The PDK used here is IHP SG13G2 with a modified .lib file: the timing, capacitance and power values were changed, while the .lef, .gds and wire RC files are unchanged. All results below are for the modified .lib, and differ from what the original PDK gives.

**src/rtl/event_router_ml.sv**
```systemverilog
// event_router_ml: routes up to NUM_LANES candidate events per cycle into per-neuron pending score registers.
// Optional EVENT_ROUTER_STATS_EN adds saturating accepted/merged event counters.
module event_router_ml #(
  parameter int NUM_NEURONS = 16,
  parameter int NEURON_ID_W = 4,
  parameter int SCORE_W = 4,
  parameter int NUM_LANES = 2,
  parameter int MERGE_MODE = 1
) (
  input  logic                           clk,
  input  logic                           rst_n,
  input  logic                           scan_start_en,
  input  logic [NUM_LANES-1:0]           cand_valid,
  output logic [NUM_LANES-1:0]           cand_ready,
  input  logic [NUM_LANES*NEURON_ID_W-1:0] cand_neuron,
  input  logic [NUM_LANES*SCORE_W-1:0]   cand_score,
  output logic [NUM_NEURONS-1:0]         lif_score_valid,
  output logic [NUM_NEURONS*SCORE_W-1:0] lif_score,
  input  logic [NUM_NEURONS-1:0]         lif_score_ready
`ifdef EVENT_ROUTER_STATS_EN
  ,
  output logic [31:0]                    stat_accepted,
  output logic [31:0]                    stat_merged
`endif
);
  localparam int SW = SCORE_W + $clog2(NUM_LANES + 1);
  localparam logic [SW-1:0] SAT = SW'((1 << SCORE_W) - 1);

  logic [NEURON_ID_W-1:0] id [NUM_LANES];
  logic [SCORE_W-1:0] sc [NUM_LANES];
  logic [NUM_LANES-1:0] in_range, blk, pv, pa, acc, merged;
  logic [NUM_NEURONS-1:0] busy, valid_d, hit;
  logic [NUM_NEURONS*SCORE_W-1:0] score_d;
  logic [SW-1:0] sum;

  assign busy = lif_score_valid & ~lif_score_ready;

  always_comb begin
    for (int l = 0; l < NUM_LANES; l++) begin
      id[l] = cand_neuron[l*NEURON_ID_W +: NEURON_ID_W];
      sc[l] = cand_score[l*SCORE_W +: SCORE_W];
      in_range[l] = 32'(id[l]) < NUM_NEURONS;
    end
  end

  // blk: target still pending; pv/pa: a lower lane is valid/accepted on the same target
  always_comb begin
    blk = '0;
    pv = '0;
    pa = '0;
    acc = '0;
    merged = '0;
    cand_ready = '0;
    for (int l = 0; l < NUM_LANES; l++) begin
      for (int n = 0; n < NUM_NEURONS; n++)
        if (id[l] == NEURON_ID_W'(n) && busy[n]) blk[l] = 1'b1;
      for (int k = 0; k < l; k++) begin
        if (cand_valid[k] && id[k] == id[l]) pv[l] = 1'b1;
        if (acc[k] && id[k] == id[l]) pa[l] = 1'b1;
      end
      cand_ready[l] = !scan_start_en && (MERGE_MODE != 0 || !in_range[l] || !(blk[l] || pv[l]));
      acc[l] = cand_valid[l] && cand_ready[l] && in_range[l];
      merged[l] = acc[l] && (blk[l] || pa[l]);
    end
  end

  always_comb begin
    valid_d = lif_score_valid & ~lif_score_ready;
    score_d = lif_score;
    hit = '0;
    sum = '0;
    for (int n = 0; n < NUM_NEURONS; n++) begin
      sum = (MERGE_MODE != 0 && busy[n]) ? SW'(lif_score[n*SCORE_W +: SCORE_W]) : '0;
      for (int l = 0; l < NUM_LANES; l++)
        if (acc[l] && id[l] == NEURON_ID_W'(n)) begin
          hit[n] = 1'b1;
          sum = (MERGE_MODE != 0 ? sum : '0) + SW'(sc[l]);
        end
      if (hit[n]) begin
        valid_d[n] = 1'b1;
        score_d[n*SCORE_W +: SCORE_W] = sum > SAT ? '1 : sum[SCORE_W-1:0];
      end
    end
  end

  always_ff @(posedge clk or negedge rst_n)
    if (!rst_n) begin
      lif_score_valid <= '0;
      lif_score <= '0;
    end else if (scan_start_en) begin
      lif_score_valid <= '0;
      lif_score <= '0;
    end else begin
      lif_score_valid <= valid_d;
      lif_score <= score_d;
    end

`ifdef EVENT_ROUTER_STATS_EN
  logic [32:0] acc_sum, mrg_sum;

  always_comb begin
    acc_sum = {1'b0, stat_accepted};
    mrg_sum = {1'b0, stat_merged};
    for (int l = 0; l < NUM_LANES; l++) begin
      acc_sum = acc_sum + 33'(acc[l]);
      mrg_sum = mrg_sum + 33'(merged[l]);
    end
  end

  always_ff @(posedge clk or negedge rst_n)
    if (!rst_n) begin
      stat_accepted <= '0;
      stat_merged <= '0;
    end else if (scan_start_en) begin
      stat_accepted <= '0;
      stat_merged <= '0;
    end else begin
      stat_accepted <= acc_sum[32] ? '1 : acc_sum[31:0];
      stat_merged <= mrg_sum[32] ? '1 : mrg_sum[31:0];
    end
`endif
endmodule

```
**config.mk**
```make
export PLATFORM = ihp-sg13g2
export DESIGN_NAME = event_router_ml
export DESIGN_NICKNAME = d
export VERILOG_FILES = /design/src/rtl/event_router_ml.sv
export SDC_FILE = /design/constraint.sdc
export NUM_CORES = 1
export LEC_CHECK = 0
export ABC_AREA = 1
export BUFFER_PORTS_ARGS = -buffer_cell sg13g2_buf_4
export CAP_MARGIN = 5
export CORE_ASPECT_RATIO = 0.6
export CORE_MARGIN = 35
export CORE_UTILIZATION = 50
export DETAILED_ROUTE_END_ITERATION = 16
export LIB_FILES = /design/modified/sg13g2_stdcell_typ_1p20V_25C.lib
export PLACE_DENSITY = 0.68
export SLEW_MARGIN = 20
export SYNTH_ARGS = -nofsm -noshare
export SYNTH_HDL_FRONTEND = slang
export SYNTH_SLANG_ARGS = --single-unit
```
**constraint.sdc**
```tcl
create_clock -name clk -period 0.96 [get_ports clk]
set_input_delay 0.048 -clock clk [delete_from_list [all_inputs] [get_ports clk]]
set_output_delay 0.048 -clock clk [all_outputs]
set_load 0.02 [all_outputs]
```
**ihp-sg13g2_excerpts/config.mk**
```make
# Some lines of ihp-sg13g2/config.mk
# The design's config.mk overrides what is set with ?=.
export DONT_USE_CELLS += \
sg13g2_lgcp_1 \
sg13g2_sighold \
sg13g2_slgcp_1 \
sg13g2_dfrbp_2
export IO_PLACER_V ?= Metal2
export IO_PLACER_H ?= Metal3
export CORE_MARGIN ?= 17.5
export PLACE_DENSITY ?= 0.65
export MIN_ROUTING_LAYER    ?= Metal2
export MAX_ROUTING_LAYER    ?= Metal5
```
**ihp-sg13g2_excerpts/tech.lef**
```lef
# Some lines of ihp-sg13g2/lef/sg13g2_tech.lef
LAYER Metal1
  TYPE ROUTING ;
  DIRECTION HORIZONTAL ;
  PITCH 0.42 ;
  WIDTH 0.16 ;
END Metal1
LAYER Metal2
  TYPE ROUTING ;
  DIRECTION VERTICAL ;
  PITCH 0.48 ;
  WIDTH 0.20 ;
END Metal2
LAYER Metal3
  TYPE ROUTING ;
  DIRECTION HORIZONTAL ;
  PITCH 0.42 ;
  WIDTH 0.20 ;
END Metal3
LAYER Metal4
  TYPE ROUTING ;
  DIRECTION VERTICAL ;
  PITCH 0.48 ;
  WIDTH 0.20 ;
END Metal4
LAYER Metal5
  TYPE ROUTING ;
  DIRECTION HORIZONTAL ;
  PITCH 0.42 ;
  WIDTH 0.20 ;
END Metal5
# Some lines of ihp-sg13g2/lef/sg13g2_stdcell.lef
SITE CoreSite
  CLASS CORE ;
  SIZE 0.48 BY 3.78 ;
END CoreSite
```
**ihp-sg13g2_excerpts/setRC.tcl**
```tcl
# Some lines of ihp-sg13g2/setRC.tcl
# kohm/um and pF/um, for estimates until the routed wires are extracted.
set_layer_rc -layer Metal2 -resistance 2.53519E-03 -capacitance 1.69121E-04
set_layer_rc -layer Metal3 -resistance 1.54329E-03 -capacitance 1.82832E-04
set_layer_rc -layer Metal4 -resistance 6.31424E-04 -capacitance 1.66454E-04
set_layer_rc -layer Metal5 -resistance 6.84051E-04 -capacitance 8.57431E-05
set_wire_rc -signal -resistance 2.07259E-03 -capacitance 1.73072E-04
set_wire_rc -clock -resistance 2.48603E-03 -capacitance 1.44812E-04
```
**ihp-sg13g2_excerpts/modified/cells.lib**
```liberty
/* modified .lib (not the original values) */
/* Excerpt of the modified library that the flow read. It holds, for a selection of cell families,
   the type with the most instances after synthesis of the first run. It also covers part of the
   worst setup path after layout of the first run. Some of that path's arcs have their delay table,
   with only the index points near the path's slews and loads. Of an arc's conditions, only those
   that set its delay on the path are kept. Further tables are examples, with their first few index
   points only. Everything else is left out. */
/* /design/modified/sg13g2_stdcell_typ_1p20V_25C.lib (modified) */
library (sg13g2_stdcell_typ_1p20V_25C) {
  delay_model : table_lookup;
  capacitive_load_unit (1,pf);
  leakage_power_unit : "1pW";
  time_unit : "1ns";
  voltage_unit : "1V";
  input_threshold_pct_fall : 50;
  input_threshold_pct_rise : 50;
  nom_voltage : 1.2;
  output_threshold_pct_fall : 50;
  output_threshold_pct_rise : 50;
  slew_lower_threshold_pct_fall : 20;
  slew_lower_threshold_pct_rise : 20;
  slew_upper_threshold_pct_fall : 80;
  slew_upper_threshold_pct_rise : 80;
  power_lut_template (POWER_7x7ds1) {
    variable_1 : input_transition_time;
    variable_2 : total_output_net_capacitance;
  }
  lu_table_template (TIMING_DELAY_7x7ds1) {
    variable_1 : input_net_transition;
    variable_2 : total_output_net_capacitance;
  }
  power_lut_template (passive_POWER_7x1ds1) {
    variable_1 : input_transition_time;
  }
  cell (sg13g2_a21oi_1) {
    area : 9.072;
    cell_leakage_power : 90.4368;
    pin (Y) {
      direction : "output";
      function : "!((A1*A2)+B1)";
      timing () {
        related_pin : "A1";
        timing_sense : negative_unate;
        timing_type : combinational;
        cell_fall (TIMING_DELAY_7x7ds1) {
          index_1 ("0.0186, 0.0966");
          index_2 ("0.001, 0.0234, 0.039");
          values ( \
            "0.0268513, 0.0913084, 0.134846", \
            "0.0466702, 0.119875, 0.163806" \
          );
        }
      }
    }
    pin (A1) {
      direction : "input";
      capacitance : 0.00250155;
      rise_capacitance : 0.00247831;
      fall_capacitance : 0.00252479;
    }
    pin (A2) {
      direction : "input";
      capacitance : 0.00253108;
      rise_capacitance : 0.00256953;
      fall_capacitance : 0.00249262;
    }
    pin (B1) {
      direction : "input";
      capacitance : 0.00238898;
      rise_capacitance : 0.0024475;
      fall_capacitance : 0.00233047;
    }
  }
  cell (sg13g2_and3_1) {
    area : 12.7008;
    cell_leakage_power : 151.062;
    pin (X) {
      direction : "output";
      function : "(A*B*C)";
      timing () {
        related_pin : "A";
        timing_sense : positive_unate;
        timing_type : combinational;
        cell_rise (TIMING_DELAY_7x7ds1) {
          index_1 ("0.0186, 0.0966, 0.174");
          index_2 ("0.001, 0.0234");
          values ( \
            "0.111476, 0.20523", \
            "0.150908, 0.245294", \
            "0.179613, 0.275902" \
          );
        }
      }
    }
    pin (A) {
      direction : "input";
      capacitance : 0.00182572;
      rise_capacitance : 0.00182059;
      fall_capacitance : 0.00183084;
    }
    pin (B) {
      direction : "input";
      capacitance : 0.00181038;
      rise_capacitance : 0.0018407;
      fall_capacitance : 0.00178005;
    }
    pin (C) {
      direction : "input";
      capacitance : 0.00181619;
      rise_capacitance : 0.00185516;
      fall_capacitance : 0.00177721;
    }
  }
  cell (sg13g2_buf_1) {
    area : 7.2576;
    cell_leakage_power : 56.2617;
    pin (X) {
      direction : "output";
      function : "A";
      timing () {
        related_pin : "A";
        timing_sense : positive_unate;
        timing_type : combinational;
        cell_rise (TIMING_DELAY_7x7ds1) {
          index_1 ("0.0186, 0.0966");
          index_2 ("0.001, 0.0234");
          values ( \
            "0.0427428, 0.0991709", \
            "0.0713579, 0.128336" \
          );
        }
      }
    }
    pin (A) {
      direction : "input";
      capacitance : 0.00178808;
      rise_capacitance : 0.00181126;
      fall_capacitance : 0.0017649;
    }
  }
  cell (sg13g2_dfrbpq_1) {
    area : 48.9888;
    cell_leakage_power : 290.994;
    pin (Q) {
      direction : "output";
      function : "IQ";
    }
    pin (CLK) {
      direction : "input";
      capacitance : 0.00243732;
      rise_capacitance : 0.00261303;
      fall_capacitance : 0.00223232;
      internal_power () {
        rise_power (passive_POWER_7x1ds1) {
          index_1 ("0.0186, 0.0966");
          values ( \
            "0.00905838, 0.00874161" \
          );
        }
      }
    }
    pin (D) {
      direction : "input";
      capacitance : 0.00124927;
      rise_capacitance : 0.00124039;
      fall_capacitance : 0.00125815;
    }
    pin (RESET_B) {
      direction : "input";
      capacitance : 0.00447626;
      rise_capacitance : 0.004485;
      fall_capacitance : 0.00446897;
    }
    ff (IQ,IQN) {
      clear : "RESET_B'";
      clocked_on : "CLK";
      next_state : "D";
    }
  }
  cell (sg13g2_dfrbpq_2) {
    area : 50.8032;
    pin (Q) {
      direction : "output";
      function : "IQ";
      timing () {
        related_pin : "CLK";
        timing_sense : non_unate;
        timing_type : rising_edge;
        cell_rise (TIMING_DELAY_7x7ds1) {
          index_1 ("0.0186, 0.0966");
          index_2 ("0.001, 0.0468");
          values ( \
            "0.172503, 0.246422", \
            "0.211179, 0.285089" \
          );
        }
      }
    }
    pin (CLK) {
      direction : "input";
      capacitance : 0.00244557;
      rise_capacitance : 0.00262158;
      fall_capacitance : 0.00224022;
    }
    pin (D) {
      direction : "input";
      capacitance : 0.00125249;
      rise_capacitance : 0.00124373;
      fall_capacitance : 0.00126125;
    }
    pin (RESET_B) {
      direction : "input";
      capacitance : 0.00451503;
      rise_capacitance : 0.00452415;
      fall_capacitance : 0.00450744;
    }
    ff (IQ,IQN) {
      clear : "RESET_B'";
      clocked_on : "CLK";
      next_state : "D";
    }
  }
  cell (sg13g2_inv_1) {
    area : 5.4432;
    cell_leakage_power : 32.7617;
    pin (Y) {
      direction : "output";
      function : "!(A)";
      timing () {
        related_pin : "A";
        timing_sense : negative_unate;
        timing_type : combinational;
        cell_rise (TIMING_DELAY_7x7ds1) {
          index_1 ("0.0186, 0.0966");
          index_2 ("0.001, 0.0234, 0.039");
          values ( \
            "0.0238551, 0.0984804, 0.148639", \
            "0.0462067, 0.14776, 0.199917" \
          );
        }
      }
    }
    pin (A) {
      direction : "input";
      capacitance : 0.00240866;
      rise_capacitance : 0.00245213;
      fall_capacitance : 0.0023652;
    }
  }
  cell (sg13g2_nand2_1) {
    area : 7.2576;
    cell_leakage_power : 58.4968;
    pin (Y) {
      direction : "output";
      function : "!(A*B)";
      timing () {
        related_pin : "A";
        timing_sense : negative_unate;
        timing_type : combinational;
        cell_fall (TIMING_DELAY_7x7ds1) {
          index_1 ("0.0186, 0.0966");
          index_2 ("0.001, 0.0234, 0.039");
          values ( \
            "0.022009, 0.0906237, 0.137155", \
            "0.0386398, 0.120887, 0.168029" \
          );
        }
      }
      internal_power () {
        related_pin : "B";
        rise_power (POWER_7x7ds1) {
          index_1 ("0.0186, 0.0966, 0.174");
          index_2 ("0.001, 0.0234, 0.039");
          values ( \
            "0.00111253, 0.00119667, 0.0011826", \
            "0.00102552, 0.00111903, 0.001122", \
            "0.00109187, 0.00108386, 0.00110503" \
          );
        }
      }
    }
    pin (A) {
      direction : "input";
      capacitance : 0.00274163;
      rise_capacitance : 0.00278126;
      fall_capacitance : 0.00270201;
    }
    pin (B) {
      direction : "input";
      capacitance : 0.00282921;
      rise_capacitance : 0.00294123;
      fall_capacitance : 0.00271719;
    }
  }
  cell (sg13g2_nor2_1) {
    area : 7.2576;
    cell_leakage_power : 73.8019;
    pin (Y) {
      direction : "output";
      function : "!(A+B)";
      timing () {
        related_pin : "B";
        timing_sense : negative_unate;
        timing_type : combinational;
        cell_fall (TIMING_DELAY_7x7ds1) {
          index_1 ("0.0186, 0.0966, 0.174, 0.3294");
          index_2 ("0.001, 0.0234, 0.039");
          values ( \
            "0.0166734, 0.0560429, 0.0822404", \
            "0.0328293, 0.0910336, 0.119465", \
            "0.0414531, 0.117159, 0.150623", \
            "0.0523406, 0.156225, 0.199353" \
          );
        }
      }
    }
    pin (A) {
      direction : "input";
      capacitance : 0.00310149;
      rise_capacitance : 0.00307242;
      fall_capacitance : 0.00313056;
    }
    pin (B) {
      direction : "input";
      capacitance : 0.00297744;
      rise_capacitance : 0.00305263;
      fall_capacitance : 0.00290225;
    }
  }
  cell (sg13g2_o21ai_1) {
    area : 9.072;
    cell_leakage_power : 125.374;
    pin (Y) {
      direction : "output";
      function : "!((A1+A2)*B1)";
      timing () {
        related_pin : "A1";
        timing_sense : negative_unate;
        timing_type : combinational;
        cell_rise (TIMING_DELAY_7x7ds1) {
          index_1 ("0.0186, 0.0966");
          index_2 ("0.001, 0.0234, 0.039");
          values ( \
            "0.0447838, 0.14983, 0.221759", \
            "0.0638834, 0.171541, 0.24366" \
          );
        }
      }
    }
    pin (A1) {
      direction : "input";
      capacitance : 0.00236009;
      rise_capacitance : 0.00242493;
      fall_capacitance : 0.00229524;
    }
    pin (A2) {
      direction : "input";
      capacitance : 0.00233842;
      rise_capacitance : 0.00246928;
      fall_capacitance : 0.00220756;
    }
    pin (B1) {
      direction : "input";
      capacitance : 0.00224674;
      rise_capacitance : 0.00230973;
      fall_capacitance : 0.00218375;
    }
  }
  cell (sg13g2_xnor2_1) {
    area : 14.5152;
    cell_leakage_power : 114.913;
    pin (Y) {
      direction : "output";
      function : "!(A^B)";
      timing () {
        related_pin : "B";
        timing_sense : positive_unate;
        timing_type : combinational;
        when : "A";
        cell_fall (TIMING_DELAY_7x7ds1) {
          index_1 ("0.0186, 0.0966, 0.174");
          index_2 ("0.001, 0.0234");
          values ( \
            "0.0517967, 0.117497", \
            "0.0748498, 0.142287", \
            "0.0898186, 0.158089" \
          );
        }
      }
      internal_power () {
        related_pin : "B";
        rise_power (POWER_7x7ds1) {
          index_1 ("0.0186, 0.0966");
          index_2 ("0.001, 0.0234, 0.039");
          values ( \
            "0.00763647, 0.00760474, 0.00743148", \
            "0.00731277, 0.00746412, 0.00742734" \
          );
        }
      }
    }
    pin (A) {
      direction : "input";
      capacitance : 0.00432878;
      rise_capacitance : 0.00435433;
      fall_capacitance : 0.00430322;
    }
    pin (B) {
      direction : "input";
      capacitance : 0.003918;
      rise_capacitance : 0.0039344;
      fall_capacitance : 0.0039016;
    }
  }
}
```
Results with the modified .lib:
# Cells and area after synthesis of the first run, for the excerpt's cell types
# lib_cell count total_area_um2
set synth_cells_by_type {}
lappend synth_cells_by_type {nand2_1 357 2591.0}
lappend synth_cells_by_type {a21oi_1 190 1723.7}
lappend synth_cells_by_type {nor2_1 178 1291.9}
lappend synth_cells_by_type {xnor2_1 153 2220.8}
lappend synth_cells_by_type {o21ai_1 128 1161.2}
lappend synth_cells_by_type {inv_1 110 598.8}
lappend synth_cells_by_type {dfrbpq_1 80 3919.1}
lappend synth_cells_by_type {buf_1 31 225.0}
lappend synth_cells_by_type {and3_1 7 88.9}
lappend synth_cells_by_type {{types not in the excerpt (16)} 311 2991.9}
lappend synth_cells_by_type {{all cells} 1545 16812.2}

# Cell delays on the worst setup path of the routed design of the first run
# Loads are pin plus wire capacitance. Wire resistance can move a delay away from a plain table lookup.
dict set report layout_path_start {
  path_kind {flip-flop to flip-flop}
  launch_clock_arrival_ns 0.2278
}
# lib_cell pins edge_in_out wire_delay_in_ns input_transition_ns fanout load_pF arc_delay_ns out_arrival_ns
set layout_arcs {}
lappend layout_arcs {dfrbpq_2 CLK->Q rise->rise 0.0000 0.0216 4 0.0146 0.1959 0.4237}
lappend layout_arcs {buf_1 A->X rise->rise 0.0001 0.0441 1 0.0062 0.0652 0.4890}
lappend layout_arcs {nand2_2 B->Y rise->fall 0.0000 0.0301 2 0.0098 0.0413 0.5303}
lappend layout_arcs {nor2b_2 A->Y fall->rise 0.0001 0.0306 3 0.0200 0.0692 0.5995}
lappend layout_arcs {nor2_2 B->Y rise->fall 0.0004 0.0743 2 0.0063 0.0329 0.6328}
lappend layout_arcs {nand2b_1 A_N->Y fall->fall 0.0000 0.0262 1 0.0062 0.0642 0.6970}
lappend layout_arcs {xnor2_1 B->Y fall->fall 0.0001 0.0369 1 0.0061 0.0722 0.7693}
lappend layout_arcs {o21ai_1 A1->Y fall->rise 0.0001 0.0407 3 0.0133 0.1084 0.8778}
lappend layout_arcs {nor2_1 B->Y rise->fall 0.0002 0.1079 2 0.0085 0.0544 0.9324}
lappend layout_arcs {o21ai_1 A1->Y fall->rise 0.0001 0.0372 2 0.0070 0.0777 1.0102}
lappend layout_arcs {buf_1 A->X rise->rise 0.0000 0.0691 1 0.0067 0.0756 1.0858}
lappend layout_arcs {xnor2_1 A->Y rise->rise 0.0001 0.0323 1 0.0046 0.0644 1.1503}
lappend layout_arcs {a21oi_1 A1->Y rise->fall 0.0000 0.0489 1 0.0029 0.0402 1.1905}
lappend layout_arcs {o21ai_1 A2->Y fall->rise 0.0000 0.0288 1 0.0088 0.0787 1.2693}
lappend layout_arcs {nand2_1 A->Y rise->fall 0.0001 0.0808 1 0.0057 0.0518 1.3212}
dict set report layout_path_end {
  t_arrival_ns 1.3213
  required_ns 1.0689
  slack_ns -0.2524
}

Results with the modified .lib:
==> summary.json, run 1 <==
{
  "status": "finished with violations",
  "failed_checks": "max-fanout violations, negative setup slack",
  "floorplan.core_area_sq_um": 32200,
  "peakVddDrop_mv": 14.2,
  "synth_cell_type_count": 25,
  "largest_net_degree_at_the_start_of_global_routing": 17,
  "final_cells": 2335,
  "post-route-min-period_ns": 1.21,
  "areaGrowthSynthToFinish_pct": 47.9,
  "detail_route.wl_per_cell_um": 22.5,
  "ctsHoldBuffers": 0,
  "drive_above_1_share": 0.212,
  "clock_tree.root_cell": "sg13g2_buf_8",
  "pin_count": 119,
  "clock_sinks": 80,
  "gr-usage-all-layers": 0.102,
  "synth_cells": 1545,
  "cap_viol_max_count": 0,
  "clock_latency_ns": 0.23,
  "ys.flop_type": "sg13g2_dfrbpq_1",
  "synth_fp_nets": 1582,
  "drt_drc_violations_left": 0,
  "sequential_area_share_after_synthesis": 0.233,
  "timing.critical_path.arrival_ns": 1.32,
  "timing.final.setup_violations": 64,
  "synth_area_per_inst_sq_um": 10.9,
  "fin_area_sq_um": 24900,
  "grt_first_pass_wirelength_mm": 79.3,
  "floorplan.die_area_sq_um": 65000,
  "hold-worst-slack_ns": 0.0594,
  "dp_worst_slack_ns": -0.280,
  "starting_utilization_of_the_core_area": 0.522,
  "post_dp_cell_area_sq_um": 22900,
  "path_max_fanout": 4,
  "die_y_um": 212,
  "power.static_leakage_nw": 419,
  "cp-start-kind": "flop",
  "drv_fanout": 1,
  "final_min_period_over_clock_period": 1.26,
  "die_w_um": 307,
  "tritoncts": "done",
  "metal4RoutedLength_mm": 2.42,
  "report.final.slew_viol_count": 0,
  "setup_ws_ns": -0.252,
  "design.final.nets": 2360,
  "drt_first_pass_iters": 7,
  "fill_cells": 1607,
  "diodes": 0,
  "cts_inserted_buffers": 17,
  "kind_of_path_behind_the_tightest_hold_check": "input port to async pin",
  "cts.reportedPaths.clkPinSlew_ns": 0.02,
  "rows": 36,
  "sum_of_negative_setup_slack_ns": -10.14,
  "post_synth_instance_area_sq_um": 16800,
  "htree_levels": 4,
  "detail_route.wirelength.metal2_mm": 25.0,
  "timing.critical_path.to_type": "flop",
  "grt_antenna_before_repair": 0,
  "route.metal3.wl_mm": 24.9,
  "post-dp-hpwl_mm": 42.2,
  "placedCellCount": 2220,
  "cp_data_required_time_ns": 1.07,
  "place.port_buffers": 118,
  "cts.path.max_buffers": 2,
  "p_per_area_nw_per_um2": 351,
  "postLayoutCoreUtil": 0.772,
  "ys.warnings.count": 1,
  "first_global_vias": 12500,
  "grt_setup_unrepaired": "true",
  "critPathKind": "flop to flop",
  "achievable-frequency_mhz": 825,
  "total_vias_in_the_final_route": 12700,
  "globalplace.congestion": 0.530,
  "detail-route-antenna-nets": 0,
  "routed_wl_mm": 52.4,
  "hold_viol": 0,
  "maximum_clock_skew_at_final_layout_ns": 0.00639,
  "total_grt_overflow": 0,
  "worst_slew_pin_tran_ns": 0.275,
  "power.total_mw": 8.73,
  "drtIter0Drc": 920,
  "synth.ff_latch_count": 80,
  "post_drt_via_cell_ratio": 5.44,
  "floorplan.tapcells": 0,
  "max-slew-margin-rel": 0.890
}
[what timing repair did]
action                     CTS  global route
setup endpoints to repair   64            64
pin swaps                   97            85
setup buffers               55            33
resized for setup           68            42
[state kept, by name, indices dropped and copies added, names as in the netlist]
| register | cells |
|---|---|
| lif_score | 64 |
| lif_score_valid | 16 |
[critical path: stages, from the launching register on]
cell and delay (ns):
sg13g2_dfrbpq_2 0.20, sg13g2_buf_1 0.07, sg13g2_nand2_2 0.04, sg13g2_nor2b_2 0.07, sg13g2_nor2_2 0.03, sg13g2_nand2b_1 0.06, sg13g2_xnor2_1 0.07, sg13g2_o21ai_1 0.11
sg13g2_nor2_1 0.05, sg13g2_o21ai_1 0.08, sg13g2_buf_1 0.08, sg13g2_xnor2_1 0.06, sg13g2_a21oi_1 0.04, sg13g2_o21ai_1 0.08, sg13g2_nand2_1 0.05
[placed cells by master (no fill, tap or decap), types with 58 or more instances in the layout]
cell type / n
sg13g2_buf_2: 92
sg13g2_a21oi_1: 136
sg13g2_a21oi_2: 58
sg13g2_nand2_1: 312
sg13g2_inv_1: 103
sg13g2_nand3_1: 84
sg13g2_buf_1: 611
sg13g2_xnor2_1: 153
sg13g2_nor2_1: 153
sg13g2_buf_4: 118
sg13g2_nand2b_1: 70
sg13g2_o21ai_1: 128
[power by group]
part / internal, mW / total [mW] / switching [mW]
Clock: 2.77 / 3.89 / 1.12
Sequential: 3.73 / 3.74 / 0.00805
Combinational: 0.435 / 1.10 / 0.664
[kinds of logic after synthesis]
group,after synthesis,synth area share
buf+inv,183,0.0737
xor+xnor,158,0.136
flops,80,0.233
compound gates,326,0.178
simple gates,798,0.379
[per-layer routing]
| metal | track usage | up-vias | part of all wire |
|---|---|---|---|
| Metal1 | - | 6559 | - |
| Metal2 | 0.229 | 5700 | 0.48 |
| Metal3 | 0.182 | 436 | 0.48 |
| Metal4 | 0.000519 | 5 | 0.046 |
| Metal5 | 0 | - | 0.00082 |
[synthesized netlist by cell type, types with 2 or more instances]
master           instances  area, sq um
sg13g2_nor2_1          178         1290
sg13g2_o21ai_1         128         1160
sg13g2_inv_2            18          131
sg13g2_and3_1            7         88.9
sg13g2_nor3_1            3         27.2
sg13g2_buf_4             5         72.6
sg13g2_nand4_1           3         32.7
sg13g2_buf_1            31          225
sg13g2_a21o_1            4         50.8
sg13g2_inv_1           110          599
sg13g2_a21oi_2           4         58.1
sg13g2_dfrbpq_1         80         3920
sg13g2_nand2_2           5         54.4
sg13g2_xor2_1            5         72.6
sg13g2_buf_2            11         99.8
sg13g2_inv_4             6         65.3
sg13g2_a21oi_1         190         1720
sg13g2_xnor2_1         153         2220
sg13g2_nand3_1          84          762
sg13g2_nor2b_1          59          535
sg13g2_nor2_2           28          305
sg13g2_buf_8             2         47.2
sg13g2_nand2b_1         73          662
sg13g2_nand2_1         357         2590
[cell type report]
cell class / instances / area (sq um) / share of cell area
clock buffer: 31 / 851 / 0.0342
inverter: 134 / 811 / 0.0326
multi-input combinational: 1282 / 12300 / 0.494
sequential: 80 / 4020 / 0.162
timing repair buffer: 808 / 6900 / 0.278
[path summary, 6_finish.rpt]
| path | startpoint | end | slack, ns | depth (start not counted) |
|---|---|---|---|---|
| hold / removal | rst_n | lif_score[25] | 0.06 | 1 |
| hold reg to reg | lif_score[3] | lif_score[3] | 0.30 | 2 |
| setup reg to reg | lif_score_valid[5] | lif_score[23] | -0.25 | 14 |
| max in group asynchronous | rst_n | lif_score_valid[15] | 0.53 | 3 |
| min in group clk | lif_score_ready[14] | lif_score_valid[14] | 0.06 | 4 |
| setup / recovery | lif_score_valid[5] | lif_score[23] | -0.25 | 14 |
No activity file was read; power rests on OpenSTA's default activity.
==> run 2: changes to the inputs <==
- CORE_ASPECT_RATIO: 0.6 -> unset
Results with the modified .lib:
==> run 2 against run 1 <==
The run still ends with max-fanout violations, negative setup slack unresolved. Setup slack improved by 0.055 ns. Final cell count fell by 0.43%. Clock power barely moved. Total power shrank 0.23%. Core utilization fell by 0.93 points. Wire length decreased by 4.1%. Critical path depth decreased by 2. Critical path type unchanged. Via count shrank 0.20%. Non-clock buffer count decreased by 10. Register-to-register slack improved by 0.05 ns. Fmax grew 4.7%. Combinational power about the same. Highest routed layer unchanged.
==> summary.json, run 2 (same netlist as run 1, synthesis figures left out) <==
{
  "status": "finished with violations",
  "largest_net_degree_at_the_start_of_global_routing": 17,
  "diodes": 0,
  "p_per_area_nw_per_um2": 351,
  "layout_commonest_cell": "sg13g2_buf_1",
  "die_w_um": 253,
  "post-route-min-period_ns": 1.16,
  "maximum_clock_skew_at_final_layout_ns": 0.00411,
  "max-slew-margin-rel": 0.903,
  "drive_above_1_share": 0.209,
  "post_drt_via_cell_ratio": 5.45,
  "timing.critical_path.arrival_ns": 1.27,
  "most_congested_layer_reported_by_global_routing": "Metal2",
  "failed_checks": "max-fanout violations, negative setup slack",
  "drt_first_pass_iters": 5,
  "hold_viol": 0,
  "pwr-share-seq": 0.429,
  "final_min_period_over_clock_period": 1.21,
  "cp_data_required_time_ns": 1.07,
  "share_comb_of_total_power": 0.123,
  "peakVddDrop_mv": 27.9,
  "rows": 47,
  "timing.critical_path.to_type": "flop",
  "final_cells": 2325,
  "gr-usage-all-layers": 0.0994,
  "drt_drc_violations_left": 0,
  "report.final.slew_viol_count": 0,
  "setup_ws_ns": -0.198,
  "detail_route.wl_per_cell_um": 21.6,
  "largest_register_ff_count": 64,
  "drv_fanout": 1,
  "place.port_buffers": 118,
  "total_vias_in_the_final_route": 12700,
  "hold_depth": 4,
  "clock_latency_ns": 0.23,
  "clock_tree.root_cell": "sg13g2_buf_8",
  "fill_cells": 1642,
  "final_cell_mix": "612 x sg13g2_buf_1, 324 x sg13g2_nand2_1, 153 x sg13g2_xnor2_1",
  "drtIter0Drc": 764,
  "cap_viol_max_count": 0,
  "htree_levels": 4,
  "cts_inserted_buffers": 17,
  "first_global_vias": 11900,
  "internal_power_mw": 6.93,
  "worst_slew_pin_tran_ns": 0.243,
  "clock_sinks": 80,
  "design.final.nets": 2350,
  "r2r.worst_path.cells": 12,
  "power.static_leakage_nw": 430,
  "grtUsagemetal3": 0.154,
  "die_y_um": 253,
  "top_register": "lif_score",
  "achievable-frequency_mhz": 864,
  "globalplace.congestion": 0.532,
  "gr-usage-metal4": 0.00197,
  "power.net_switching_mw": 1.78,
  "floorplan.core_area_sq_um": 32500,
  "cts.path.max_buffers": 2,
  "grt_util_metal2": 0.251,
  "tritoncts": "done",
  "grt_setup_unrepaired": "true",
  "timing.final.setup_violations": 64,
  "kind_of_path_behind_the_tightest_hold_check": "input port to flop",
  "cp-start-kind": "flop",
  "path_max_fanout": 4,
  "critPathKind": "flop to flop",
  "hold-worst-slack_ns": 0.0438,
  "top_regs": "lif_score (64), lif_score_valid (16)",
  "placedCellCount": 2211,
  "post-dp-hpwl_mm": 39.8,
  "grt_antenna_before_repair": 0,
  "total_grt_overflow": 0,
  "areaGrowthSynthToFinish_pct": 47.4,
  "floorplan.die_area_sq_um": 64200,
  "power.total_mw": 8.71,
  "pin_count": 119,
  "share_clk_of_total_power": 0.448,
  "starting_utilization_of_the_core_area": 0.517,
  "routed_wl_mm": 50.3,
  "cts.reportedPaths.clkPinSlew_ns": 0.02,
  "swShare": 0.204,
  "floorplan.tapcells": 0,
  "sum_of_negative_setup_slack_ns": -9.17,
  "detail-route-antenna-nets": 0,
  "grt_first_pass_wirelength_mm": 76.1
}
## run 2: cell types whose count changed in the layout (fill, tap and decap cells not counted), sizes merged
cell | before | now
buf | 839 | 829
## run 2: layout make-up
type | count | area [sq um] | share of cell area
multi-input cells | 1282 | 12300 | 0.496
repair buffers | 798 | 6810 | 0.275
inverters | 134 | 813 | 0.0328
clock buffers | 31 | 851 | 0.0343
flip-flops and latches | 80 | 4020 | 0.162
## run 2: per-layer routing
| metal | wire [um] | part of all wire |
|---|---|---|
| Metal2 | 25900 | 0.51 |
| Metal3 | 21100 | 0.42 |
| Metal4 | 3300 | 0.066 |
| Metal5 | 6 | 0.00012 |
## run 2: repair_timing
| item | 4_1_cts | 5_1_grt |
|---|---|---|
| endpoints found under the hold margin | 0 | 0 |
| setup buffers | 41 | 45 |
| endpoints found under the setup margin | 64 | 64 |
| gates resized for setup | 71 | 43 |
| hold buffers | 0 | 0 |
| pin swaps | 97 | 91 |
## run 2: path summary, 6_finish.rpt
kind / from / to / slack [ns]
max in group asynchronous: rst_n / lif_score[33] / 0.58
min in group asynchronous: rst_n / lif_score[10] / 0.17
hold reg to reg: lif_score[23] / lif_score[23] / 0.28
setup / recovery: lif_score_valid[7] / lif_score[29] / -0.20
setup reg to reg: lif_score_valid[7] / lif_score[29] / -0.20
hold / removal: lif_score_ready[4] / lif_score_valid[4] / 0.04
## run 2: power groups by stage
stage / clock network, mW / registers (mW) / logic [mW]
after floorplan: 0 / 3.78 / 0.501
after global placement: 0 / 3.77 / 0.991
after detailed placement: 0 / 3.77 / 1.01
after CTS: 3.95 / 3.74 / 1.04
after global routing: 4.09 / 3.74 / 1.18
final: 3.90 / 3.74 / 1.07
## run 2: through the flow
stage,setup WS [ns],utilization,area [sq um]
after global placement,-0.207,0.703,22900
final,-0.198,0.763,24800
after floorplan,-0.0852,-,17100
after global routing,-0.285,0.763,24800
after CTS,-0.161,0.748,24300
after detailed placement,-0.232,0.703,22900
## run 2: critical path, cell delays in order (launching register included)
cell             delay, ns
sg13g2_dfrbpq_2       0.20
sg13g2_nand3_1        0.12
sg13g2_nor2_2         0.08
sg13g2_a21oi_2        0.05
sg13g2_buf_1          0.07
sg13g2_a21oi_2        0.05
sg13g2_a21oi_1        0.06
sg13g2_a21oi_2        0.07
sg13g2_nand2_1        0.05
sg13g2_a21oi_1        0.07
sg13g2_o21ai_1        0.08
sg13g2_o21ai_1        0.09
sg13g2_nand2_1        0.04
